==> src/rtl/cdc_bus_capture_if.sv <==
// Stream-side bundle for cdc_bus_capture: capture pulse and bus in, valid/ready stream,
// credit, overflow and fill status out. The producer/consumer side uses master, the block uses slave.
interface cdc_bus_capture_if #(
   parameter int DATA_W = 32,
   parameter int DEPTH  = 4
);
   localparam int CW = $clog2(DEPTH) + 1;

   logic              sync_valid;
   logic [DATA_W-1:0] bus_in;
   logic              m_valid;
   logic [DATA_W-1:0] m_data;
   logic              m_ready;
   logic              credit_ret;
   logic              overflow;
   logic              ovf_clr;
   logic [CW-1:0]     fill;

   modport master (
      output sync_valid, bus_in, m_ready, ovf_clr,
      input  m_valid, m_data, credit_ret, overflow, fill
   );

   modport slave (
      input  sync_valid, bus_in, m_ready, ovf_clr,
      output m_valid, m_data, credit_ret, overflow, fill
   );
endinterface

==> src/rtl/cdc_bus_capture.sv <==
// Destination-domain capture of a source-held bus on a synchronized valid pulse,
// buffered in a small register FIFO and returned as a valid/ready stream with per-pop credits.
module cdc_bus_capture #(
   parameter int DATA_W = 32,
   parameter int DEPTH  = 4
) (
   input  logic             i_clk,
   input  logic             i_rst_n,
   cdc_bus_capture_if.slave bus
);
   localparam int AW = $clog2(DEPTH);
   localparam int CW = AW + 1;
   localparam logic [CW-1:0] FULL_CNT = CW'(DEPTH);

   logic [DATA_W-1:0] r_mem [DEPTH];
   logic [AW-1:0]     r_wr_ptr;
   logic [AW-1:0]     r_rd_ptr;
   logic [CW-1:0]     r_fill;
   logic              r_credit;
   logic              r_overflow;

   logic w_full;
   logic w_pop;
   logic w_push;
   logic w_drop;

   assign w_full = (r_fill == FULL_CNT);
   assign w_pop  = (r_fill != '0) & bus.m_ready;
   // When full, a same-cycle pop frees the head slot, which is exactly where wr_ptr points.
   assign w_push = bus.sync_valid & (~w_full | w_pop);
   assign w_drop = bus.sync_valid & w_full & ~w_pop;

   always_ff @(posedge i_clk or negedge i_rst_n) begin
      if (!i_rst_n) begin
         for (int i = 0; i < DEPTH; i++) r_mem[i] <= '0;
      end else if (w_push) begin
         r_mem[r_wr_ptr] <= bus.bus_in;
      end
   end

   always_ff @(posedge i_clk or negedge i_rst_n) begin
      if (!i_rst_n) begin
         r_wr_ptr   <= '0;
         r_rd_ptr   <= '0;
         r_fill     <= '0;
         r_credit   <= 1'b0;
         r_overflow <= 1'b0;
      end else begin
         if (w_push) r_wr_ptr <= r_wr_ptr + AW'(1);
         if (w_pop)  r_rd_ptr <= r_rd_ptr + AW'(1);
         case ({w_push, w_pop})
            2'b10:   r_fill <= r_fill + CW'(1);
            2'b01:   r_fill <= r_fill - CW'(1);
            default: r_fill <= r_fill;
         endcase
         r_credit <= w_pop;
         // A new overflow in the same cycle as a clear keeps the flag set.
         if (w_drop)           r_overflow <= 1'b1;
         else if (bus.ovf_clr) r_overflow <= 1'b0;
      end
   end

   assign bus.m_valid    = (r_fill != '0);
   assign bus.m_data     = r_mem[r_rd_ptr];
   assign bus.credit_ret = r_credit;
   assign bus.overflow   = r_overflow;
   assign bus.fill       = r_fill;
endmodule
==> src/flat_wrapper.sv <==
// flat-port wrapper written by rule: the top's interface ports become plain ports
module cdc_bus_capture_flat 
#(
   parameter int DATA_W = 32,
   parameter int DEPTH  = 4
)
  (i_clk, i_rst_n, bus_sync_valid, bus_bus_in, bus_m_ready, bus_ovf_clr, bus_m_valid, bus_m_data, bus_credit_ret, bus_overflow, bus_fill);
  cdc_bus_capture_if #(.DATA_W(DATA_W), .DEPTH(DEPTH)) bus_i ();
  input  logic i_clk;
  input  logic i_rst_n;
  input wire logic [$bits(bus_i.sync_valid)-1:0] bus_sync_valid;
  input wire logic [$bits(bus_i.bus_in)-1:0] bus_bus_in;
  input wire logic [$bits(bus_i.m_ready)-1:0] bus_m_ready;
  input wire logic [$bits(bus_i.ovf_clr)-1:0] bus_ovf_clr;
  output wire logic [$bits(bus_i.m_valid)-1:0] bus_m_valid;
  output wire logic [$bits(bus_i.m_data)-1:0] bus_m_data;
  output wire logic [$bits(bus_i.credit_ret)-1:0] bus_credit_ret;
  output wire logic [$bits(bus_i.overflow)-1:0] bus_overflow;
  output wire logic [$bits(bus_i.fill)-1:0] bus_fill;
  assign bus_i.sync_valid = bus_sync_valid;
  assign bus_i.bus_in = bus_bus_in;
  assign bus_i.m_ready = bus_m_ready;
  assign bus_i.ovf_clr = bus_ovf_clr;
  assign bus_m_valid = bus_i.m_valid;
  assign bus_m_data = bus_i.m_data;
  assign bus_credit_ret = bus_i.credit_ret;
  assign bus_overflow = bus_i.overflow;
  assign bus_fill = bus_i.fill;
  cdc_bus_capture #(.DATA_W(DATA_W), .DEPTH(DEPTH)) u_core (.i_clk(i_clk), .i_rst_n(i_rst_n), .bus(bus_i));
endmodule
==> config.mk <==
export PLATFORM = asap7
export DESIGN_NAME = cdc_bus_capture_flat
export DESIGN_NICKNAME = d
export VERILOG_FILES = /design/src/rtl/cdc_bus_capture_if.sv /design/src/rtl/cdc_bus_capture.sv /design/src/flat_wrapper.sv
export SDC_FILE = /design/constraint.sdc
export NUM_CORES = 1
export LEC_CHECK = 0
export CAP_MARGIN = 5
export CELL_PAD_IN_SITES_DETAIL_PLACEMENT = 1
export CELL_PAD_IN_SITES_GLOBAL_PLACEMENT = 1
export CORE_MARGIN = 2
export CORE_UTILIZATION = 46
export CORNER = TC
export DETAILED_ROUTE_END_ITERATION = 7
export DONT_BUFFER_PORTS = 1
export HOLD_SLACK_MARGIN = 6.0
export PLACE_DENSITY = 0.82
export REMOVE_ABC_BUFFERS = 1
export SLEW_MARGIN = 5
export SYNTH_ARGS = -nofsm -noshare
export SYNTH_HDL_FRONTEND = slang
export SYNTH_SLANG_ARGS = --single-unit
==> constraint.sdc <==
# times in ps, capacitances in fF
create_clock -name i_clk -period 225 [get_ports i_clk]
set_input_delay 22.5 -clock i_clk [delete_from_list [all_inputs] [get_ports i_clk]]
set_output_delay 22.5 -clock i_clk [all_outputs]
set_load 5 [all_outputs]
==> summary.md, run 1 <==
## STA
• 525 ps — worst slew pin tran
• 111 — final count of pins violating max slew
• 8.14 ps — final clock skew
• yes — RSZ-0062 raised after global routing
• 329 ps — min Tclk post-route
• -64.2% — Slew headroom
• 3.04 GHz — maximum frequency from static timing analysis
• 146% — share of the clock period used by the worst path
• 165 — Final Setup Violations
• -0.234 ps — Hold Slack
• -104 ps — minimum setup slack in the final design
• 1 — number of failing hold endpoints at the final stage

## Pwr
• 35800 nW/um2 — Power Dens Cells
• 0.0108 V — Peak VDD IR
• 2.07 mW — Switch Pwr
• 3.12 mW — P_int
• 28.8% — Flop pwr share
• 39.9% — Switching Fraction
• 117 nW — leakage power figure
• 57.4% — logic gate share of total power
• 13.8% — Clock power frac

## Flow run
• 0 — maximum capacitance violations

## Place
• 963 — count of placed standard cells including taps
• 1.59 mm — HPWL Detailed
• 0.540 — weighted congestion at the end of routability-driven global placement
• 114 um2 — cell area reported after detailed placement
• 0 — quantity of I/O buffers inserted on ports

## Final layout
• 1112 — Final #Nets
• 145 um2 — fin area
• 65.3% — share of the core filled with cells in the final layout
• 0 — number of diodes added for antenna fixing
• 39.0% — post-synthesis to final-layout area growth
• 1198 — Cell Count, Final, Fillers Out
• 51.1% — share of cells above drive strength 1

## Worst setup path
• u_core.r_mem[54] — destination of the worst register-to-register timing path
• 15 — Crit Path Max Fanout
• 306 ps — endpoint arrival time on the critical path
• BUFx6f > BUFx6f > NAND2x1 > OA211x2 > AO21x2 — CP cell instances
• output pin — nature of the critical path endpoint
• 2 — Buf/Inv on CP
• 203 ps — required time of the critical path
• flip-flop to output pin — Crit Path Class
• compound AO/OA/AOI/OAI gates — CP top delay family
• flip-flop — crit start category
• BUFx6f_ASAP7_75t_R — most used cell along the critical path
• 7 — depth of the worst register-to-register path
• 65 ps — biggest cell delay along the critical path
• u_core.bus.fill[0] — reg-to-reg critical path startpoint
• DFFASRHQNx1_ASAP7_75t_R — critical-path cell with the highest stage delay
• -44 ps — Register-to-Register Setup Slack
• 5 — cell depth of the worst setup path

## Synth
• DFFASRHQNx1_ASAP7_75t_R — library cell with the largest summed area after synthesis
• 104 um2 — netlist area before placement
• DFFASRHQNx1_ASAP7_75t_R (50%), OA21x2_ASAP7_75t_R (9.6%), NAND2x1_ASAP7_75t_R (8.5%), AO21x1_ASAP7_75t_R (5.7%), OA211x2_ASAP7_75t_R (3.9%) — leading cell types by total area after synthesis
• 27 — post-synth cell types
• 0.144 um2 — Post-Synthesis Mean Instance Area
• 17.8% — post-synthesis share of cell area spent on and, or, nand and nor gates
• compound AO/OA/AOI/OAI gates — combinational family with the most area after synthesis
• DFFASRHQNx1_ASAP7_75t_R — predominant post-synthesis flop cell
• 1 — total of warnings raised by yosys
• 49.8% — post-synth top area share
• DFFASRHQNx1_ASAP7_75t_R — cell with the most instances after synthesis
• 100% — Async SR Flop Fraction
• 23.2% — share of the synthesized area in compound gates (AO/OA/AOI/OAI)
• 0% — fraction of the mapped netlist area in adder cells
• 0.769% — synthesized-area fraction occupied by xor and xnor cells
• 137 — synthesis-stage register bit count
• 49.8% — sequential cell area fraction in the yosys report
• 726 — cells after synthesis
• DFFASRHQNx1_ASAP7_75t_R (137), NAND2x1_ASAP7_75t_R (101), OA21x2_ASAP7_75t_R (98) — ranking of synthesized cells by instance count

## Global route
• 0 — overflow left after global routing
• 8208 — via count of the first global-routing pass
• 4.73 mm — first-pass GRT wire length
• 10.3% — global-route usage over all layers
• 138 — pin count of the biggest net entering global routing

## CTS
• 86 ps — clock network latency to the later pin of the worst-skew pair
• built — CTS tree
• 18 ps — Clk pin slew, worst setup/hold paths
• 2 — clock tree buffer depth
• 4 — H-Tree Level Count
• 17 — TritonCTS Buffers
• BUFx4_ASAP7_75t_R — root buffer selected by CTS
• 137 — Sink Count

## Run status
• finished, violations left — outcome
• negative hold slack, max-slew violations, negative setup slack — violated checks

## Floorplanning
• 19.1 um — vertical die dimension
• 222 um2 — placeable core area
• 363 um2 — Die Footprint
• 75 — I/O pin count
• 55 — placement row count
• 46.9% — initial core utilization
• 19.1 um — width of the chip

## Worst hold path
• input pin to asynchronous set/reset pin — hold crit path type

## Route
• 3.20 mm — routed wire length
• 230 — violation count after the first detailed-route iteration
• 2.67 um — post-detailed-route wirelength per cell
• 8614 — total vias in the final route
• 4 — number of search-and-repair iterations in the first detailed-routing pass
• 0 — post-route ant nets
• 0 — residual DRC count
• 7.19 — number of vias per cell

cells by family after synthesis:
kind of cell	count (synthesis)
AOI/OAI and AO/OA	238
and+or+nand+nor	211
buffers and inverters	134
xor gates and xnor gates	5
DFF	137
other	1
layout make-up:
class	count	area (um2)
Clock buffer	21	4.02
Fill cell	1567	77.2
Sequential cell	137	51.9
Tie cell	137	5.99
Tap cell	110	3.21
Clock inverter	11	1.44
Inverter	75	3.40
Multi-Input combinational cell	455	47.9
Timing Repair Buffer	252	27.1
per-stage QoR:
stage	total power, mW	TNS, ps	worst slack, ps
2_1_floorplan	3.09	-43405	-397
3_3_place_gp	3.71	-259	-8.03
3_5_place_dp	3.76	-416	-8.40
4_1_cts	4.95	-5117	-93.4
5_1_grt	5.33	-7668	-111
6_report	5.19	-6941	-104
power groups by stage:
stage	Clock (mW)	Sequential (mW)	Combinational, mW
floorplan	0	1.53	1.56
global placement	0	1.44	2.27
detailed placement	0	1.45	2.31
CTS	0.712	1.46	2.78
global route	0.740	1.51	3.08
finish	0.715	1.50	2.98
worst min-delay path: cells and delay by family:
| family | cells | cell delay (ps) |
|---|---|---|
| buffers and inverters | 5 | 95 |
flip-flops by register name, summed over array words and instances, names as in the netlist:
signal and flops:
u_core.bus.credit_ret 1, u_core.bus.fill 3, u_core.bus.overflow 1, u_core.r_mem 128, u_core.r_rd_ptr 2, u_core.r_wr_ptr 2
how the worst max path moves through the flow:
stage,slack (ps),end,start
after detailed placement,-8,u_core.r_mem[68],u_core.bus.fill[2]
after global placement,-8,u_core.r_mem[71],u_core.bus.fill[2]
after global routing,-111,bus_m_data[19],u_core.r_rd_ptr[0]
after CTS,-93,bus_m_data[9],u_core.r_rd_ptr[0]
after floorplan,-397,bus_m_data[0],u_core.r_rd_ptr[0]
final,-104,bus_m_data[9],u_core.r_rd_ptr[0]
metal layers:
metal	GRT usage, %	wire length [um]
M2	21.6	1040
M3	23.2	1750
M4	2.84	352
M5	2.06	60
M6	0	0
M7	0	0
cells in the final DEF (no fill, tap or decap), types with 3 or more instances in the layout:
cell type,count
BUFx2_ASAP7_75t_R,145
DFFASRHQNx1_ASAP7_75t_R,137
TIEHIx1_ASAP7_75t_R,137
OA21x2_ASAP7_75t_R,98
INVx1_ASAP7_75t_R,72
NAND2x1_ASAP7_75t_R,72
AO21x2_ASAP7_75t_R,62
BUFx6f_ASAP7_75t_R,55
AO21x1_ASAP7_75t_R,36
OA211x2_ASAP7_75t_R,35
AND3x1_ASAP7_75t_R,35
OR3x1_ASAP7_75t_R,34
NOR2x2_ASAP7_75t_R,32
NAND2x2_ASAP7_75t_R,30
BUFx3_ASAP7_75t_R,28
BUFx12f_ASAP7_75t_R,21
BUFx10_ASAP7_75t_R,19
INVx4_ASAP7_75t_R,7
XNOR2x2_ASAP7_75t_R,4
INVx3_ASAP7_75t_R,3
AO211x2_ASAP7_75t_R,3
what timing repair did:
action                                 CTS  global route
hold buffers                           143             3
endpoints found under the hold margin  273             3
pin swaps                               64            21
gates cloned                            30             2
setup endpoints to repair              156           168
setup buffers                           23             8
Note: power is estimated with default switching activity, not from simulation.
==> inputs of run 2 (changes only) <==
- MAX_ROUTING_LAYER: not set -> M5
==> summary.md, run 2 (synthesis gave the netlist of run 1 again) <==
## STA
• 2.98% — Slew headroom
• -100 ps — minimum setup slack in the final design
• 166 — Final Setup Violations
• 0 — final count of pins violating max slew
• -8263 ps — setup TNS after final layout
• yes — RSZ-0062 raised after global routing
• 310 ps — worst slew pin tran
• 6.54 ps — final clock skew
• 145% — share of the clock period used by the worst path
• 3.08 GHz — maximum frequency from static timing analysis
• 0 — number of failing hold endpoints at the final stage
• 325 ps — min Tclk post-route

## Global route
• 14.2% — global-route usage over all layers
• 4.95 mm — first-pass GRT wire length
• 138 — pin count of the biggest net entering global routing
• 8410 — via count of the first global-routing pass
• 0 — overflow left after global routing

## Floorplanning
• 222 um2 — placeable core area
• 75 — I/O pin count
• 55 — placement row count
• 19.1 um — width of the chip
• 363 um2 — Die Footprint
• 46.9% — initial core utilization
• 19.1 um — vertical die dimension

## Worst setup path
• 5 — Crit Path Max Fanout
• 6 — cell depth of the worst setup path
• 8 — depth of the worst register-to-register path
• -50 ps — Register-to-Register Setup Slack
• 303 ps — endpoint arrival time on the critical path
• 60 ps — biggest cell delay along the critical path
• output pin — nature of the critical path endpoint
• u_core.bus.fill[1] — reg-to-reg critical path startpoint
• flip-flop to output pin — Crit Path Class
• BUFx6f_ASAP7_75t_R — most used cell along the critical path
• compound AO/OA/AOI/OAI gates — CP top delay family
• u_core.r_mem[81] — destination of the worst register-to-register timing path
• 203 ps — required time of the critical path
• flip-flop — crit start category
• BUFx6f > BUFx6f > BUFx6f > NAND2x1 > OA211x2 > AO21x2 — CP cell instances
• 3 — Buf/Inv on CP
• DFFASRHQNx1_ASAP7_75t_R — critical-path cell with the highest stage delay

## Pwr
• 58.1% — logic gate share of total power
• 36100 nW/um2 — Power Dens Cells
• 118 nW — leakage power figure
• 3.15 mW — P_int
• 39.9% — Switching Fraction
• 2.09 mW — Switch Pwr
• 13.3% — Clock power frac
• 0.0108 V — Peak VDD IR
• 28.6% — Flop pwr share

## Final layout
• 65.4% — share of the core filled with cells in the final layout
• BUFx2_ASAP7_75t_R (152), DFFASRHQNx1_ASAP7_75t_R (137), TIEHIx1_ASAP7_75t_R (137) — top library cells by usage in the layout, fill and taps aside
• 0 — number of diodes added for antenna fixing
• u_core.r_mem — largest register by flop count
• 51.6% — share of cells above drive strength 1
• 1203 — Cell Count, Final, Fillers Out
• 1117 — Final #Nets
• BUFx2_ASAP7_75t_R — most common library cell in the layout ignoring fill and taps
• 145 um2 — fin area
• 128 — max reg flops
• 39.4% — post-synthesis to final-layout area growth

## CTS
• built — CTS tree
• 17 ps — Clk pin slew, worst setup/hold paths
• 137 — Sink Count
• 86 ps — clock network latency to the later pin of the worst-skew pair
• BUFx4_ASAP7_75t_R — root buffer selected by CTS
• 2 — clock tree buffer depth
• 4 — H-Tree Level Count
• 17 — TritonCTS Buffers

## Worst hold path
• input pin to asynchronous set/reset pin — hold crit path type

## Place
• 0 — quantity of I/O buffers inserted on ports
• -8.83 ps — DP Worst Slack
• 114 um2 — cell area reported after detailed placement
• 0.603 — weighted congestion at the end of routability-driven global placement
• 963 — count of placed standard cells including taps
• 1.61 mm — HPWL Detailed

## Route
• 2.77 um — post-detailed-route wirelength per cell
• 8602 — total vias in the final route
• 3.33 mm — routed wire length
• 0 — residual DRC count
• 7.15 — number of vias per cell
• 223 — violation count after the first detailed-route iteration
• 0 — post-route ant nets
• 6 — number of search-and-repair iterations in the first detailed-routing pass

## Flow run
• 0 — maximum capacitance violations

## Run status
• negative setup slack — violated checks
• finished, violations left — outcome

run 2: worst max-delay path by stage:
stage / from / end / slack (ps)
6_report: u_core.r_rd_ptr[0] / bus_m_data[5] / -100
5_1_grt: u_core.r_rd_ptr[0] / bus_m_data[5] / -110
4_1_cts: u_core.r_rd_ptr[0] / bus_m_data[5] / -97
3_5_place_dp: u_core.bus.fill[2] / u_core.r_mem[86] / -9
3_3_place_gp: u_core.bus.fill[2] / u_core.r_mem[68] / -7
2_1_floorplan: u_core.r_rd_ptr[0] / bus_m_data[0] / -397
run 2: layout make-up:
type | instances | area [um2]
clock inverter | 9 | 0.787
timing repair buffer | 257 | 27.9
sequential | 137 | 51.9
inverter | 75 | 3.41
tap | 110 | 3.21
tie | 137 | 5.99
multi-input combinational | 455 | 47.9
clock buffer | 23 | 4.14
fill | 1593 | 76.8
run 2: timing repair:
action / 4_1_cts / 5_1_grt
pin swaps: 67 / 21
setup buffers: 32 / 4
endpoints found under the hold margin: 273 / 11
setup endpoints to repair: 159 / 167
cloned: 35 / 1
hold buffers: 145 / 2
run 2: metrics by stage:
| step | hold WS, ps | power [mW] |
|---|---|---|
| 2_1_floorplan | 1.34 | 3.09 |
| 3_3_place_gp | 10.2 | 3.72 |
| 3_5_place_dp | 9.26 | 3.77 |
| 4_1_cts | 8.00 | 5.10 |
| 5_1_grt | 7.84 | 5.38 |
| 6_report | 11.4 | 5.24 |
run 2: power groups by stage:
stage	clock network (mW)	registers, mW	logic, mW
floorplan	0	1.53	1.56
global placement	0	1.44	2.27
detailed placement	0	1.45	2.31
CTS	0.694	1.47	2.93
global route	0.721	1.52	3.14
finish	0.696	1.50	3.04
run 2: layer usage:
layer  share of wire [%]  GRT usage [%]  vias up  wire length [um]
M1                     -              -     2977                 -
M2                    33           22.7     4942              1080
M3                    55           24.5      617              1830
M4                    10           3.22       66               334
M5                   2.4           2.27        0                80
M6                     0              -        0                 0
M7                     0              -        -                 0
run 2: worst reg2reg max path, stage by stage, from the launching register on:
cell	delay (ps)
DFFASRHQNx1_ASAP7_75t_R	63
BUFx3_ASAP7_75t_R	27
BUFx6f_ASAP7_75t_R	18
NAND2x2_ASAP7_75t_R	11
OA211x2_ASAP7_75t_R	45
BUFx6f_ASAP7_75t_R	28
BUFx6f_ASAP7_75t_R	20
AND3x1_ASAP7_75t_R	26
AO21x2_ASAP7_75t_R	17
==> inputs of run 3 (changes only) <==
- CORE_ASPECT_RATIO: not set -> 0.7
- CORE_UTILIZATION: 46 -> 51
- PLACE_DENSITY: 0.82 -> 0.86
- RECOVER_POWER: not set -> 25
- clock period: 225 -> 340 ps (I/O delays scaled with it)
==> summary.md, run 3 (synthesis gave the netlist of run 1 again) <==
## Global route
• 3.15% — GR M4 Demand/Resource
• 21.3% — GR Layer Usage M2
• 7615 — via count of the first global-routing pass
• 12.6% — global-route usage over all layers
• 0 — overflow left after global routing
• 4.18 mm — first-pass GRT wire length
• M2 — routing layer with the top usage in global route
• 20.3% — GR M3 Demand/Resource
• 79 — pin count of the biggest net entering global routing

## Floorplanning
• 52.8% — initial core utilization
• 43 — placement row count
• 16.0 um — vertical die dimension
• 337 um2 — Die Footprint
• 21.1 um — width of the chip
• 75 — I/O pin count
• 197 um2 — placeable core area

## Worst setup path
• 306 ps — required time of the critical path
• flip-flop — crit start category
• output pin — nature of the critical path endpoint
• 9 — Crit Path Max Fanout
• u_core.bus.fill[2] — reg-to-reg critical path startpoint
• flip-flop to output pin — Crit Path Class
• u_core.r_rd_ptr[0] — start point of the critical path
• 306 ps — endpoint arrival time on the critical path

## Route
• 7.42 — number of vias per cell
• 8241 — total vias in the final route
• 0 — residual DRC count
• 972 um — M2 Routed Length
• 2.61 um — post-detailed-route wirelength per cell
• 378 um — wire length on M4
• 1.47 mm — detailed-routed wire length on M3
• 2.90 mm — routed wire length
• 232 — violation count after the first detailed-route iteration
• 0 — post-route ant nets
• 4 — number of search-and-repair iterations in the first detailed-routing pass

## Final layout
• 0 — number of diodes added for antenna fixing
• 1482 — fillcell total
• 44.2 um2 — combined area of the multi-input logic cells
• BUFx2_ASAP7_75t_R (161), DFFASRHQNx1_ASAP7_75t_R (137), TIEHIx1_ASAP7_75t_R (137) — top library cells by usage in the layout, fill and taps aside
• 130 um2 — fin area
• 1110 — Cell Count, Final, Fillers Out
• BUFx2_ASAP7_75t_R — most common library cell in the layout ignoring fill and taps
• 65.7% — share of the core filled with cells in the final layout
• u_core.r_mem — largest register by flop count
• 24.4% — post-synthesis to final-layout area growth
• 1048 — Final #Nets
• 42.1% — share of cells above drive strength 1
• 128 — max reg flops
• 51.9 um2 — sequential standard cell area

## STA
• -43.0% — Slew headroom
• 458 ps — worst slew pin tran
• 79 — final count of pins violating max slew
• 8.97 ps — Hold Slack
• yes — RSZ-0062 raised after global routing
• -0.108 ps — setup TNS after final layout
• 2.94 GHz — maximum frequency from static timing analysis
• -0.108 ps — minimum setup slack in the final design
• 100% — share of the clock period used by the worst path
• 4.50 ps — final clock skew
• 340 ps — min Tclk post-route
• 0 — number of failing hold endpoints at the final stage
• 1 — Final Setup Violations

## Pwr
• 24400 nW/um2 — Power Dens Cells
• 91.0 nW — leakage power figure
• 0.00943 V — Peak VDD IR
• 3.17 mW — overall power of the completed layout

## CTS
• 2 — clock tree buffer depth
• BUFx4_ASAP7_75t_R — root buffer selected by CTS
• built — CTS tree
• 15 ps — Clk pin slew, worst setup/hold paths
• 4 — H-Tree Level Count
• 17 — TritonCTS Buffers
• 137 — Sink Count
• 84 ps — clock network latency to the later pin of the worst-skew pair

## Place
• 109 um2 — cell area reported after detailed placement
• 61.5 ps — DP Worst Slack
• 0 — quantity of I/O buffers inserted on ports
• 906 — count of placed standard cells including taps
• 1.48 mm — HPWL Detailed
• 0.607 — weighted congestion at the end of routability-driven global placement

## Run status
• max-slew violations, negative setup slack — violated checks
• finished, violations left — outcome

## Worst hold path
• input pin to flip-flop — hold crit path type
• bus_bus_in[12] — min-delay src

## Flow run
• 0 — maximum capacitance violations

==> run 3: critical path: stages (launching register included) <==
cell,delay (ps)
DFFASRHQNx1_ASAP7_75t_R,71
BUFx6f_ASAP7_75t_R,30
BUFx24_ASAP7_75t_R,26
NAND2x1_ASAP7_75t_R,11
OA211x2_ASAP7_75t_R,38
AO21x2_ASAP7_75t_R,37
==> run 3: metal layers <==
layer  up-vias  part of all wire (%)
M7           -                     0
M6           0                     0
M5           0                   2.6
M4          71                    13
M3         660                    51
M2        4673                    34
M1        2837                     -
==> run 3: timing repair <==
item / CTS / global route
setup buffers: 3 / 0
hold buffers: 152 / 9
cloned: 2 / 6
endpoints found under the hold margin: 273 / 9
pin swaps: 0 / 4
setup endpoints to repair: 31 / 30
==> run 3: worst paths after layout <==
| check | to | slack, ps | depth (start not counted) |
|---|---|---|---|
| worst min-delay path | u_core.r_mem[76] | 9 | 4 |
| worst min register to register | u_core.r_mem[95] | 72 | 2 |
| worst max register to register | u_core.r_mem[84] | 53 | 5 |
| worst max-delay path | bus_m_data[0] | -0.1 | 5 |
| max in group asynchronous | u_core.r_mem[80] | 111 | 6 |
| min in group asynchronous | u_core.r_mem[31] | 71 | 5 |
==> run 3: area by class of cell <==
cell class,instances,share of cell area (%)
clock buffer,25,3.69
sequential,137,40.0
clock inverter,7,0.483
multi-input combinational,454,34.1
tap,86,1.93
inverter,75,2.53
tie,137,4.62
timing repair buffer,189,12.6
==> run 3: where the power goes <==
group / internal (mW) / leakage [nW] / switching [mW]
Sequential: 0.812 / 24.5 / 0.145
Clock: 0.296 / 7.78 / 0.199
Combinational: 0.806 / 58.7 / 0.906
Total: 1.91 / 91.0 / 1.25
